<file path="src/rtl/adc_stream_pkg.sv">
// Shared constants for the ADC stream path: word field layout, counter widths, packer states.
// Latency: n/a (declarations only).
// Backpressure: n/a.
package adc_stream_pkg;

  // Header word: {flag, tag, num_ch-1, drop count, sequence}
  localparam logic [2:0] HDR_TAG      = 3'b010;
  localparam int         HDR_FLAG_BIT = 31;
  localparam int         HDR_TAG_LSB  = 28;
  localparam int         HDR_NCH_LSB  = 24;
  localparam int         HDR_DROP_LSB = 16;
  localparam int         HDR_SEQ_LSB  = 0;

  // Data word: {flag=0, 3'b000, channel index, sign-extended sample}
  localparam int DAT_CH_LSB  = 24;
  localparam int DAT_SMP_LSB = 0;
  localparam int DAT_SMP_W   = 24;

  localparam int DROP_HDR_W = 8;
  localparam int SEQ_W      = 16;
  localparam int DROP_TOT_W = 16;

  // Packer FSM encoding
  localparam logic [1:0] ST_IDLE = 2'd0;
  localparam logic [1:0] ST_HDR  = 2'd1;
  localparam logic [1:0] ST_DATA = 2'd2;

endpackage

</file>
<file path="src/rtl/adc_frame_packer_if.sv">
// Word push channel from the frame packer into the ADC stream FIFO.
// Latency: n/a (wires only).
// Backpressure: word transfers when push_valid & push_ready; producer holds data while stalled.
interface adc_frame_packer_if;
  logic        push_valid;
  logic [31:0] push_data;
  logic        push_ready;

  modport master (output push_valid, output push_data, input push_ready);
  modport slave  (input push_valid, input push_data, output push_ready);
endinterface

</file>
<file path="src/rtl/adc_sat_counter.sv">
// Saturating up-counter with synchronous clear; clear together with inc loads 1.
// Latency: count updates one cycle after inc/clear.
// Backpressure: none; holds at all-ones once saturated.
module adc_sat_counter #(
  parameter int W = 8
) (
  input  logic         clk,
  input  logic         rst_n,
  input  logic         clear,
  input  logic         inc,
  output logic [W-1:0] count
);

  // Clear wins over the old value but still counts an event in the same cycle
  always_ff @(posedge clk or negedge rst_n) begin
    if (!rst_n) begin
      count <= '0;
    end else if (clear) begin
      count <= inc ? W'(1) : '0;
    end else if (inc && (count != '1)) begin
      count <= count + 1'b1;
    end
  end

endmodule

</file>
<file path="src/rtl/adc_frame_packer.sv">
// Serialises one parallel ADC frame into a header word plus one word per channel for the stream FIFO.
// Latency: first word 1 cycle after an admitted strobe; then 1 word/cycle, back-to-back frames without a bubble.
// Backpressure: holds the current word while push_ready is low; frames without whole-frame FIFO room are dropped and counted.
module adc_frame_packer
  import adc_stream_pkg::*;
#(
  parameter  int NUM_CH     = 8,
  parameter  int SAMPLE_W   = 24,
  parameter  int FIFO_DEPTH = 64,
  localparam int LVL_W      = $clog2(FIFO_DEPTH + 1)
) (
  input  logic                       clk,
  input  logic                       rst_n,
  input  logic                       enable,
  input  logic                       frame_valid,
  input  logic [NUM_CH*SAMPLE_W-1:0] frame_data,
  input  logic [LVL_W-1:0]           fifo_level,
  adc_frame_packer_if.master         push,
  output logic                       busy,
  output logic [DROP_TOT_W-1:0]      drop_total,
  input  logic                       drop_clear
);

  logic [1:0]                 state;
  logic [3:0]                 ch_idx;
  logic [NUM_CH*SAMPLE_W-1:0] frame_q;
  logic [SEQ_W-1:0]           seq_q;
  logic [DROP_HDR_W-1:0]      drop_hdr;

  logic                       hdr_acc, dat_acc, last_acc, space_ok, admit, drop;
  logic [3:0]                 nxt_idx;
  logic signed [SAMPLE_W-1:0] smp;
  logic [31:0]                hdr_word, data_word;

  // Admission decision and the next word to load into the push register
  always_comb begin
    hdr_acc  = (state == ST_HDR) && push.push_valid && push.push_ready;
    dat_acc  = (state == ST_DATA) && push.push_valid && push.push_ready;
    last_acc = dat_acc && (ch_idx == 4'(NUM_CH - 1));
    // The word leaving on a last-accept cycle is not yet counted in fifo_level, hence the +1.
    // Written as a sum so nothing can underflow.
    space_ok = (32'(fifo_level) + (last_acc ? 32'd1 : 32'd0) + 32'(NUM_CH + 1)) <= 32'(FIFO_DEPTH);
    admit    = frame_valid && enable && ((state == ST_IDLE) || last_acc) && space_ok;
    drop     = frame_valid && enable && !admit;

    nxt_idx  = hdr_acc ? 4'd0 : ch_idx + 4'd1;
    smp      = frame_q[int'(nxt_idx)*SAMPLE_W +: SAMPLE_W];

    hdr_word                               = '0;
    hdr_word[HDR_FLAG_BIT]                 = 1'b1;
    hdr_word[HDR_TAG_LSB +: 3]             = HDR_TAG;
    hdr_word[HDR_NCH_LSB +: 4]             = 4'(NUM_CH - 1);
    hdr_word[HDR_DROP_LSB +: DROP_HDR_W]   = drop_hdr;
    hdr_word[HDR_SEQ_LSB +: SEQ_W]         = seq_q;

    data_word                              = '0;
    data_word[DAT_CH_LSB +: 4]             = nxt_idx;
    data_word[DAT_SMP_LSB +: DAT_SMP_W]    = DAT_SMP_W'(smp);
  end

  // Frame FSM: owns the push register so a stalled word never changes under the FIFO
  always_ff @(posedge clk or negedge rst_n) begin
    if (!rst_n) begin
      state           <= ST_IDLE;
      ch_idx          <= '0;
      frame_q         <= '0;
      seq_q           <= '0;
      push.push_valid <= 1'b0;
      push.push_data  <= '0;
    end else begin
      case (state)
        ST_IDLE: begin
          if (admit) begin
            state           <= ST_HDR;
            frame_q         <= frame_data;
            push.push_valid <= 1'b1;
            push.push_data  <= hdr_word;
          end
        end
        ST_HDR: begin
          if (hdr_acc) begin
            state          <= ST_DATA;
            ch_idx         <= '0;
            seq_q          <= seq_q + 1'b1;
            push.push_data <= data_word;
          end
        end
        ST_DATA: begin
          if (last_acc) begin
            if (admit) begin
              state          <= ST_HDR;
              frame_q        <= frame_data;
              push.push_data <= hdr_word;
            end else begin
              state           <= ST_IDLE;
              push.push_valid <= 1'b0;
            end
          end else if (dat_acc) begin
            ch_idx         <= ch_idx + 4'd1;
            push.push_data <= data_word;
          end
        end
        default: begin
          state           <= ST_IDLE;
          push.push_valid <= 1'b0;
        end
      endcase
    end
  end

  assign busy = (state != ST_IDLE);

  // Drops since the last emitted header; reported in the next header
  adc_sat_counter #(.W(DROP_HDR_W)) u_drop_hdr (
    .clk   (clk),
    .rst_n (rst_n),
    .clear (hdr_acc),
    .inc   (drop),
    .count (drop_hdr)
  );

  // Firmware-visible running drop count
  adc_sat_counter #(.W(DROP_TOT_W)) u_drop_total (
    .clk   (clk),
    .rst_n (rst_n),
    .clear (drop_clear),
    .inc   (drop),
    .count (drop_total)
  );

endmodule

</file>
<file path="src/flat_wrapper.sv">
// flat-port wrapper written by rule: the top's interface ports become plain ports
module adc_frame_packer_flat import adc_stream_pkg::*;
#(
  parameter  int NUM_CH     = 8,
  parameter  int SAMPLE_W   = 24,
  parameter  int FIFO_DEPTH = 64,
  localparam int LVL_W      = $clog2(FIFO_DEPTH + 1)
)
  (clk, rst_n, enable, frame_valid, frame_data, fifo_level, busy, drop_total, drop_clear, push_push_valid, push_push_data, push_push_ready);
  adc_frame_packer_if push_i ();
  input  logic clk;
  input  logic rst_n;
  input  logic enable;
  input  logic frame_valid;
  input  logic [NUM_CH*SAMPLE_W-1:0] frame_data;
  input  logic [LVL_W-1:0] fifo_level;
  output logic busy;
  output logic [DROP_TOT_W-1:0] drop_total;
  input  logic drop_clear;
  output wire logic [$bits(push_i.push_valid)-1:0] push_push_valid;
  output wire logic [$bits(push_i.push_data)-1:0] push_push_data;
  input wire logic [$bits(push_i.push_ready)-1:0] push_push_ready;
  assign push_push_valid = push_i.push_valid;
  assign push_push_data = push_i.push_data;
  assign push_i.push_ready = push_push_ready;
  adc_frame_packer #(.NUM_CH(NUM_CH), .SAMPLE_W(SAMPLE_W), .FIFO_DEPTH(FIFO_DEPTH)) u_core (.clk(clk), .rst_n(rst_n), .enable(enable), .frame_valid(frame_valid), .frame_data(frame_data), .fifo_level(fifo_level), .push(push_i), .busy(busy), .drop_total(drop_total), .drop_clear(drop_clear));
endmodule
</file>
<file path="config.mk">
export PLATFORM = asap7
export DESIGN_NAME = adc_frame_packer_flat
export DESIGN_NICKNAME = d
export VERILOG_FILES = /design/src/rtl/adc_stream_pkg.sv /design/src/rtl/adc_frame_packer_if.sv /design/src/rtl/adc_sat_counter.sv /design/src/rtl/adc_frame_packer.sv /design/src/flat_wrapper.sv
export SDC_FILE = /design/constraint.sdc
export NUM_CORES = 1
export LEC_CHECK = 0
export BUFFER_PORTS_ARGS = -buffer_cell BUFx2_ASAP7_75t_R
export CAP_MARGIN = 20
export CORE_MARGIN = 1
export CORE_UTILIZATION = 45
export CORNER = BC
export DETAILED_ROUTE_END_ITERATION = 12
export HOLD_SLACK_MARGIN = 5.0
export PLACE_DENSITY = 0.65
export SETUP_SLACK_MARGIN = 30.0
export SLEW_MARGIN = 20
export SYNTH_ARGS = -nofsm -noshare
export SYNTH_HDL_FRONTEND = slang
export SYNTH_SLANG_ARGS = --single-unit
export TNS_END_PERCENT = 50
</file>
<file path="constraint.sdc">
# times in ps, capacitances in fF
create_clock -name clk -period 325 [get_ports clk]
set_input_delay 16.25 -clock clk [delete_from_list [all_inputs] [get_ports clk]]
set_output_delay 16.25 -clock clk [all_outputs]
set_load 10 [all_outputs]
</file>
==> results.json, run 1 <==
{
  "synthesis.area_per_instance_um2": 0.150,
  "worst_slew_margin_rel_pct": 28.8,
  "min_delay_worst_endpoint": "u_core.frame_q[44]",
  "number_of_library_cell_types_mapped_by_synthesis": 42,
  "rsz_0062_raised_after_global_routing": "yes",
  "cellLeakagePower_nw": 148,
  "placement.io_buffers": 254,
  "number_of_global_route_vias_before_repair": 15500,
  "critPathRequiredTime_ps": 390,
  "maxCapViolations": 0,
  "avgViaCountPerCell": 6.76,
  "drt-initial-drc-count": 548,
  "smallest_hold_slack_ps": -17.1,
  "post_synth_inst_count": 1343,
  "r2r_start": "u_core.ch_idx[0]",
  "kind_of_start_point_of_the_critical_path": "flip-flop",
  "clk_pin_slew_worst_paths_ps": 12,
  "core_area_um2": 445,
  "number_of_ports_placed_on_the_die_boundary": 255,
  "report.final.hold_viol_count": 43,
  "row_count": 78,
  "detailroute.via_count": 19400,
  "tritoncts_sink_count": 271,
  "cts_buffer_depth": 3,
  "finClkSkew_ps": 5.10,
  "synth_largest_type_area_fraction_pct": 50.9,
  "area_growth_pct": 50.5,
  "worst_skew_pair.late_latency_ps": 73,
  "drive_gt1_share_pct": 51.8,
  "crit_cells": 6,
  "holdPathStages": 4,
  "h-tree-depth": 2,
  "clock_tree_from_tritoncts": "done",
  "clock_period_minus_final_worst_setup_slack_ps": 306,
  "run_status": "finished, violations left",
  "setup_tns_ps": 0,
  "drc": 0,
  "register_to_register_setup_slack_ps": 19,
  "power_density_nw_per_um2": 25000,
  "worst_slew_pin_slew_ps": 228,
  "synth_common_cells": "DFFASRHQNx1 (271), AO21x1 (263), NOR2x1 (222), BUFx2 (102), INVx1 (86)",
  "timing.critical_path.cells": "BUFx6f, INVx1, OA21x2, OA33x2, NOR2x1, AO222x2",
  "clock-root-buffer": "BUFx4",
  "synth_sequential_area_ratio_pct": 50.9,
  "floorplan.die.width_um": 23.2,
  "design.die.area_um2": 538,
  "critPathTopFamily": "buffers and inverters",
  "maxClockFrequency_mhz": 3270,
  "synth_top_flop_cell": "DFFASRHQNx1",
  "critical_path_arrival_ps": 371,
  "synth_warnings": 1,
  "starting_density_of_the_core_pct": 45.4,
  "setup_viol": 0,
  "postRouteAntennaNets": 0,
  "final_slew_violations": 0,
  "yosys-top-cells-area": "DFFASRHQNx1 (51%), AO21x1 (11%), NOR2x1 (9.6%)",
  "postSynthRegisterBits": 271,
  "ir_drop_mv": 11.4,
  "grt_pass1_wl_um": 8460,
  "grt-ovfl-total": 0,
  "crit_path_max_incr_delay_ps": 86,
  "timing.rr.end": "u_core.push.push_data[11]",
  "yosys.cell_count.top_type": "DFFASRHQNx1",
  "synthArstFlopShare_pct": 100,
  "synth_largest_area_cell": "DFFASRHQNx1",
  "path_max_fanout": 82,
  "crit_slowest_cell": "INVx1",
  "end_kind": "flip-flop",
  "routed_wl_um": 6490,
  "failing_checks": "negative hold slack",
  "ratio_of_final_minimum_period_to_clock_period_pct": 94.1,
  "gpl.final_weighted_congestion": 0.624,
  "route.detailed.wl_per_inst_um": 2.26,
  "hold_path_class": "input pin to flip-flop",
  "critical_path_buf_inv_count": 2,
  "n_antenna_cell": 0,
  "die_h_um": 23.2,
  "grt_util_all_layers_pct": 12.6,
  "timing.hold.worst.start": "frame_data[44]",
  "final_net_count": 2909,
  "cts_buffers": 34,
  "final_hpwl_dp_um": 4040,
  "setup.worst_path.class": "flip-flop to flip-flop",
  "maximum_number_of_pins_on_one_net_before_global_route_repair": 102,
  "worst_setup_path_startpoint": "u_core.ch_idx[0]",
  "drtPass1Iterations": 4,
  "worst_r2r_path_depth": 6,
  "syn-cell-area_um2": 202
}
==> repair_timing <==
| item | 4_1_cts | 5_1_grt |
|---|---|---|
| hold buffers | 400 | 480 |
| setup buffers | 0 | 2 |
| hold endpoints to repair | 342 | 215 |
| resized for setup | 0 | 3 |
| setup endpoints to repair | 0 | 25 |
==> logic make-up (layout without fill, tap and decap cells) <==
family	count (synthesis)	count (layout)	synth area share, %
buffers and inverters	196	1303	5.93
DFF	271	271	50.9
other	1	271	0.0217
and+or+nand+nor	384	384	17.0
xor gates and xnor gates	17	17	1.36
AOI/OAI and AO/OA	473	473	24.7
adders and majority gates	1	1	0.0650
==> worst max path at each step <==
stage	to	slack, ps
2_1_floorplan	u_core.u_drop_total.count[6]	66
3_3_place_gp	u_core.push.push_data[3]	49
3_5_place_dp	u_core.push.push_data[6]	47
4_1_cts	u_core.push.push_data[8]	44
5_1_grt	u_core.push.push_data[11]	23
6_report	u_core.push.push_data[11]	19
==> stage by stage <==
step / area [um2] / utilization (%) / cells / worst slack [ps] / total power, W
2_1_floorplan: 214 / - / 1613 / 66.0 / 0.00533
3_3_place_gp: 232 / 52.2 / 1942 / 49.3 / 0.00585
3_5_place_dp: 232 / 52.2 / 1942 / 46.8 / 0.00587
4_1_cts: 269 / 60.4 / 2394 / 43.6 / 0.00726
5_1_grt: 304 / 68.4 / 2876 / 23.2 / 0.00778
6_report: 304 / 68.4 / 2876 / 19.1 / 0.00759
==> report_power, final <==
group          internal (W)  total, W  switching [W]
Clock              0.000576   0.00103       0.000450
Sequential          0.00205   0.00253       0.000483
Combinational       0.00214   0.00403        0.00189
Total               0.00476   0.00759        0.00283
==> layer usage <==
metal | global-route usage (%) | up-vias | share of wire (%) | wire length, um
M1 | - | 7098 | - | -
M2 | 28.2 | 10500 | 31 | 2040
M3 | 26.3 | 1569 | 52 | 3400
M4 | 3.47 | 264 | 11 | 742
M5 | 3.47 | 4 | 4.5 | 295
M6 | 0 | 4 | 0.015 | 1
M7 | 0 | - | 0.12 | 8
==> cell usage in the layout, fill, tap and decap left out, types with 10 or more instances in the layout <==
master	instances
BUFx8	36
OA211x2	13
BUFx3	19
AOI21x1	33
AND2x2	33
BUFx6f	10
DFFASRHQNx1	271
AO21x1	263
OR3x1	45
TIEHIx1	271
NOR2x1	222
OAI22x1	24
AND3x1	31
OA33x2	19
OA21x2	73
XNOR2x2	14
NAND2x1	14
BUFx2	1144
AO222x2	22
OR4x1	10
OR2x2	10
INVx1	86
==> sequential cells by signal (all words and copies together), names as in the netlist <==
| register | count |
|---|---|
| u_core.state | 2 |
| u_core.frame_q | 192 |
| u_core.ch_idx | 4 |
| u_core.u_drop_total.count | 16 |
| u_core.push.push_valid | 1 |
| u_core.seq_q | 16 |
| u_core.push.push_data | 32 |
| u_core.u_drop_hdr.count | 8 |
==> worst min-delay path, cell delays in order <==
cell	delay, ps
BUFx2	11
BUFx2	13
BUFx2	13
AO21x1	14
==> area by class of cell <==
class                      instances  area (um2)
fill                            2164         141
sequential                       271         103
multi-input combinational        875        87.3
timing repair buffer            1164        86.1
tie                              271        11.9
clock buffer                      52        7.61
tap                              156        4.55
inverter                          87        3.83
(Power assumes the default switching activity.)
==> run 2: changes to the inputs <==
--- a/config.mk
+++ b/config.mk
@@ -8,11 +8,11 @@
 export BUFFER_PORTS_ARGS = -buffer_cell BUFx2_ASAP7_75t_R
 export CAP_MARGIN = 20
 export CORE_MARGIN = 1
-export CORE_UTILIZATION = 45
+export CORE_UTILIZATION = 54
 export CORNER = BC
 export DETAILED_ROUTE_END_ITERATION = 12
 export HOLD_SLACK_MARGIN = 5.0
-export PLACE_DENSITY = 0.65
+export PLACE_DENSITY_LB_ADDON = 0.05
 export SETUP_SLACK_MARGIN = 30.0
 export SLEW_MARGIN = 20
 export SYNTH_ARGS = -nofsm -noshare
==> run 2 against run 1 <==
  * The run ends with negative hold slack, negative setup slack unresolved
  * Total power grew 2.0%
  * Critical path depth rose by 1
  * Design area up 0.51%
  * Clock skew hardly changed
  * Critical endpoint is now u_core.push.push_data[17]
  * Largest cell class unchanged
==> results.json, run 2 (same netlist as run 1, synthesis figures left out) <==
{
  "reg_with_most_ffs": "u_core.frame_q",
  "fill_cells": 1425,
  "grt_util_all_layers_pct": 13.9,
  "r2r_start": "u_core.ch_idx[0]",
  "clock_period_minus_final_worst_setup_slack_ps": 355,
  "gpl.final_weighted_congestion": 0.608,
  "cts_buffers": 34,
  "end_kind": "flip-flop",
  "final_net_count": 2911,
  "number_of_global_route_vias_before_repair": 15600,
  "design.die.area_um2": 455,
  "reg.largest.list": "u_core.frame_q (192), u_core.push.push_data (32)",
  "number_of_placed_instances_taps_included": 1928,
  "detailroute.via_count": 20300,
  "drc": 0,
  "rsz_0062_raised_after_global_routing": "yes",
  "largest_register_ffs": 192,
  "smallest_hold_slack_ps": -16.6,
  "final_slew_violations": 0,
  "avgViaCountPerCell": 7.07,
  "worst_setup_path_endpoint": "u_core.push.push_data[17]",
  "final_hpwl_dp_um": 3550,
  "worst_setup_path_startpoint": "u_core.ch_idx[0]",
  "timing.critical_path.cells": "BUFx6f, XNOR2x2, NOR2x1, BUFx3, OA33x2, NOR2x1, AO222x2",
  "pre_cts_slack_ps": 40.0,
  "critPathRequiredTime_ps": 389,
  "h-tree-depth": 2,
  "worst_skew_pair.late_latency_ps": 72,
  "path_max_fanout": 82,
  "routed_wl_um": 6730,
  "grt-ovfl-total": 0,
  "finClkSkew_ps": 5.13,
  "maximum_number_of_pins_on_one_net_before_global_route_repair": 102,
  "maxCapViolations": 0,
  "cts_buffer_depth": 3,
  "postRouteAntennaNets": 0,
  "failing_checks": "negative hold slack, negative setup slack",
  "critical_path_arrival_ps": 419,
  "kind_of_start_point_of_the_critical_path": "flip-flop",
  "timing.rr.end": "u_core.push.push_data[17]",
  "utilization_pct": 82.7,
  "worst_slew_margin_rel_pct": 5.33,
  "drt-initial-drc-count": 734,
  "clock_tree_from_tritoncts": "done",
  "number_of_ports_placed_on_the_die_boundary": 255,
  "ir_drop_mv": 8.13,
  "cellLeakagePower_nw": 150,
  "crit_path_max_incr_delay_ps": 53,
  "route.detailed.wl_per_inst_um": 2.34,
  "layout_common_cells": "BUFx2 (1141), DFFASRHQNx1 (271), TIEHIx1 (271)",
  "row_count": 71,
  "timing.hold.worst.start": "frame_data[23]",
  "n_antenna_cell": 0,
  "grt_pass1_wl_um": 8140,
  "ratio_of_final_minimum_period_to_clock_period_pct": 109,
  "most_frequent_standard_cell_in_the_layout_excluding_fill_and_tap_cells": "BUFx2",
  "sequential_standard_cell_area_um2": 103,
  "setup.worst_path.class": "flip-flop to flip-flop",
  "floorplan.die.width_um": 21.3,
  "timing.critical_path.mode_cell": "NOR2x1",
  "clk_pin_slew_worst_paths_ps": 12,
  "area_growth_pct": 51.3,
  "finalNonFillerCells": 2868,
  "die_h_um": 21.3,
  "report.final.hold_viol_count": 41,
  "hold_path_class": "input pin to flip-flop",
  "setup_viol": 21,
  "tritoncts_sink_count": 271,
  "setup_slack_ps": -29.9,
  "clock-root-buffer": "BUFx4",
  "multi_input_comb_area_um2": 87.6,
  "drive_gt1_share_pct": 52.0,
  "power_density_nw_per_um2": 25300,
  "drtPass1Iterations": 4,
  "worst_slew_pin_slew_ps": 303,
  "placement.io_buffers": 254,
  "register_to_register_setup_slack_ps": -30,
  "crit_slowest_cell": "DFFASRHQNx1",
  "core_area_um2": 370,
  "worst_r2r_path_depth": 7,
  "maxClockFrequency_mhz": 2820,
  "starting_density_of_the_core_pct": 54.6,
  "run_status": "finished, violations left"
}
## run 2: cell count changes in the layout (fill, tap and decap cells not counted), sizes merged
cell and delta:
AND2 +1, BUF +3, INV +2
## run 2: metrics by stage
stage,total power [W],setup TNS [ps],cell area [um2]
3_3_place_gp,0.00583,0,232
6_report,0.00774,-482,306
5_1_grt,0.00786,-3.80,306
2_1_floorplan,0.00533,0,214
4_1_cts,0.00726,0,270
3_5_place_dp,0.00585,0,232
## run 2: how the worst min path moves through the flow
stage	endpoint	slack, ps	cells after the start
final	u_core.frame_q[23]	-17	4
after detailed placement	u_core.u_drop_total.count[1]	26	1
after global routing	u_core.frame_q[23]	-20	4
after floorplan	u_core.ch_idx[0]	-0.7	0
after global placement	u_core.u_drop_total.count[1]	27	1
after CTS	u_core.frame_q[24]	-43	2
## run 2: area by class of cell
class | count | share of cell area (%)
Tie cell | 271 | 3.88
Clock buffer | 54 | 2.64
Multi-Input combinational cell | 876 | 28.7
Inverter | 87 | 1.26
Sequential cell | 271 | 33.6
Clock inverter | 2 | 0.0525
Tap cell | 142 | 1.36
Timing Repair Buffer | 1165 | 28.5
## run 2: timing repair
action	in CTS	in global routing
hold buffers	398	479
endpoints found under the hold margin	256	215
endpoints found under the setup margin	0	167
setup buffers	0	5
resized for setup	0	3
## run 2: report_power, final
group	total (W)	internal (W)	switching (W)
sequential	0.00253	0.00205	0.000486
combinational	0.00412	0.00216	0.00196
clock	0.00109	0.000621	0.000468
## run 2: routing by layer
metal | global-route usage, % | routed length (um) | part of all wire (%) | vias up
M7 | 0 | 19 | 0.28 | -
M6 | 0 | 6 | 0.089 | 8
M5 | 3.45 | 279 | 4.1 | 14
M4 | 3.79 | 1060 | 16 | 289
M3 | 27.9 | 3430 | 51 | 2276
M2 | 33.5 | 1930 | 29 | 10600
M1 | - | - | - | 7105
## run 2: worst max-delay path: cells and delay by family, from the launching register on
| kind | cells | cell delay (ps) |
|---|---|---|
| flops | 1 | 53 |
| compound gates | 2 | 60 |
| buf+inv | 2 | 56 |
| xor+xnor | 1 | 52 |
| simple gates | 2 | 39 |
==> run 3: changes to the inputs <==
--- a/config.mk
+++ b/config.mk
@@ -10,10 +10,12 @@
 export CORE_MARGIN = 1
 export CORE_UTILIZATION = 54
 export CORNER = BC
+export CTS_CLUSTER_SIZE = 25
 export DETAILED_ROUTE_END_ITERATION = 12
 export HOLD_SLACK_MARGIN = 5.0
 export PLACE_DENSITY_LB_ADDON = 0.05
-export SETUP_SLACK_MARGIN = 30.0
+export REMOVE_ABC_BUFFERS = 1
+export SETUP_SLACK_MARGIN = 15.0
 export SLEW_MARGIN = 20
 export SYNTH_ARGS = -nofsm -noshare
 export SYNTH_HDL_FRONTEND = slang
==> run 3 against run 2 <==
  * The run still ends with negative hold slack, negative setup slack unresolved
  * Largest power group unchanged
  * Sequential power is essentially flat
  * Die area is the same
  * Highest routed layer is now M5
  * Maximum frequency grew 4.2%
  * Via count shrank 3.6%
  * Global-route usage shrank 0.85 points
  * Flip-flop and latch count is the same
  * Combinational power shrank 1%
  * Clock power is essentially flat
  * Count of clock-buffer cells in the layout shrank 1
  * Critical endpoint is now u_core.push.push_data[20]
  * Critical path type unchanged
==> results.json, run 3 (same netlist as run 1, synthesis figures left out) <==
{
  "postRouteAntennaNets": 0,
  "n_antenna_cell": 0,
  "multi_input_comb_area_um2": 87.5,
  "routed_wl_um": 6160,
  "clock_tree_from_tritoncts": "done",
  "floorplan.die.width_um": 21.3,
  "postCtsResizedCells": 0,
  "final_net_count": 2907,
  "number_of_ports_placed_on_the_die_boundary": 255,
  "design.die.area_um2": 455,
  "maxCapViolations": 0,
  "kind_of_start_point_of_the_critical_path": "flip-flop",
  "grt_util_all_layers_pct": 13.1,
  "h-tree-depth": 2,
  "failing_checks": "negative hold slack, negative setup slack",
  "grt_pass1_wl_um": 7830,
  "run_status": "finished, violations left",
  "worst_slew_pin_slew_ps": 246,
  "placement.io_buffers": 254,
  "pre_cts_slack_ps": 33.1,
  "timing.critical_path.mode_cell": "BUFx6f",
  "drc": 0,
  "setup_viol": 17,
  "smallest_hold_slack_ps": -1.10,
  "clk_pin_slew_worst_paths_ps": 12,
  "end_kind": "flip-flop",
  "starting_density_of_the_core_pct": 54.6,
  "reg_with_most_ffs": "u_core.frame_q",
  "avgViaCountPerCell": 6.83,
  "final_hpwl_dp_um": 3190,
  "sequential_standard_cell_area_um2": 103,
  "gpl.final_weighted_congestion": 0.564,
  "critPathRequiredTime_ps": 389,
  "clock_period_minus_final_worst_setup_slack_ps": 341,
  "reg.largest.list": "u_core.frame_q (192), u_core.push.push_data (32)",
  "clock-root-buffer": "BUFx4",
  "register_to_register_setup_slack_ps": -16,
  "tritoncts_sink_count": 271,
  "maxClockFrequency_mhz": 2940,
  "r2r_start": "u_core.ch_idx[1]",
  "grt-ovfl-total": 0,
  "power_density_nw_per_um2": 25200,
  "route.detailed.wl_per_inst_um": 2.15,
  "timing.critical_path.cells": "BUFx6f, NAND2x1, BUFx6f, OAI22x1, OR3x1, AO222x2",
  "critical_path_arrival_ps": 404,
  "cts_buffer_depth": 3,
  "path_max_fanout": 101,
  "postCtsSetupRepairBufs": 0,
  "crit_slowest_cell": "NAND2x1",
  "largest_register_ffs": 192,
  "hold_path_class": "input pin to flip-flop",
  "final_slew_violations": 0,
  "crit_path_max_incr_delay_ps": 77,
  "maximum_number_of_pins_on_one_net_before_global_route_repair": 102,
  "core_area_um2": 370,
  "timing.hold.worst.start": "frame_data[37]",
  "area_growth_pct": 51.1,
  "cts_buffers": 34,
  "most_frequent_standard_cell_in_the_layout_excluding_fill_and_tap_cells": "BUFx2",
  "finClkSkew_ps": 4.97,
  "post_dp_area_um2": 233,
  "detailroute.via_count": 19500,
  "min_delay_worst_endpoint": "u_core.frame_q[37]",
  "drtPass1Iterations": 4,
  "layout_common_cells": "BUFx2 (1136), DFFASRHQNx1 (271), TIEHIx1 (271)",
  "fin_area_um2": 305,
  "drive_gt1_share_pct": 51.9,
  "number_of_global_route_vias_before_repair": 15700,
  "worst_r2r_path_depth": 6,
  "cellLeakagePower_nw": 150,
  "drt-initial-drc-count": 609,
  "ir_drop_mv": 9.64,
  "ratio_of_final_minimum_period_to_clock_period_pct": 105,
  "worst_skew_pair.late_latency_ps": 70,
  "row_count": 71,
  "worst_slew_margin_rel_pct": 23.2,
  "fill_cells": 1513,
  "die_h_um": 21.3,
  "holdPathStages": 5,
  "setup.worst_path.class": "flip-flop to flip-flop",
  "setup_slack_ps": -15.7,
  "timing.rr.end": "u_core.push.push_data[20]",
  "report.final.hold_viol_count": 3
}
[run 3: worst max path at each step]
stage	from	endpoint	slack, ps	cells after the start
floorplan	u_core.ch_idx[1]	u_core.push.push_data[0]	-780	6
global placement	u_core.state[1]	u_core.push.push_data[12]	37	6
detailed placement	u_core.state[1]	u_core.push.push_data[9]	33	6
CTS	u_core.state[1]	u_core.push.push_data[15]	29	6
global route	u_core.ch_idx[1]	u_core.push.push_data[20]	-3	6
finish	u_core.ch_idx[1]	u_core.push.push_data[20]	-16	6
[run 3: layer usage]
layer | wire length (um) | track usage, % | vias to the layer above
M7 | 0 | 0 | -
M6 | 0 | 0 | 0
M5 | 274 | 3.29 | 0
M4 | 826 | 3.09 | 264
M3 | 3260 | 28.0 | 1804
M2 | 1790 | 29.5 | 10400
M1 | - | - | 7098
[run 3: power by group]
group	switching, W	internal (W)	total, W
Combinational	0.00188	0.00219	0.00407
Clock	0.000464	0.000639	0.00110
Sequential	0.000471	0.00205	0.00252
[run 3: per-stage QoR]
stage                     setup TNS [ps]  instances  util (%)  hold slack, ps  total power [W]
final                               -201       2863      82.6           -1.10          0.00769
after global routing               -6.31       2863      82.6           -5.52          0.00787
after CTS                              0       2384      73.1           -42.4          0.00728
after detailed placement               0       1930      63.0            31.1          0.00579
after global placement                 0       1930      63.0            30.9          0.00576
after floorplan                  -150130       1504         -          -0.653          0.00546
[run 3: worst max-delay path: cells and delay by family (launching register included)]
kind                   cells  cell delay [ps]
AOI/OAI and AO/OA          2               42
buffers and inverters      2               63
DFF                        1               49
and+or+nand+nor            2              102
[run 3: what timing repair did]
item	CTS	global route
endpoints found under the hold margin	295	294
setup endpoints to repair	0	2
hold buffers	399	478
[run 3: final cells by class]
type	count	area share [%]
Clock inverter	2	0.0525
Clock buffer	53	2.70
Inverter	87	1.26
Multi-Input combinational cell	876	28.7
Timing Repair Buffer	1161	28.4
Sequential cell	271	33.7
Tap cell	142	1.36
Tie cell	271	3.88
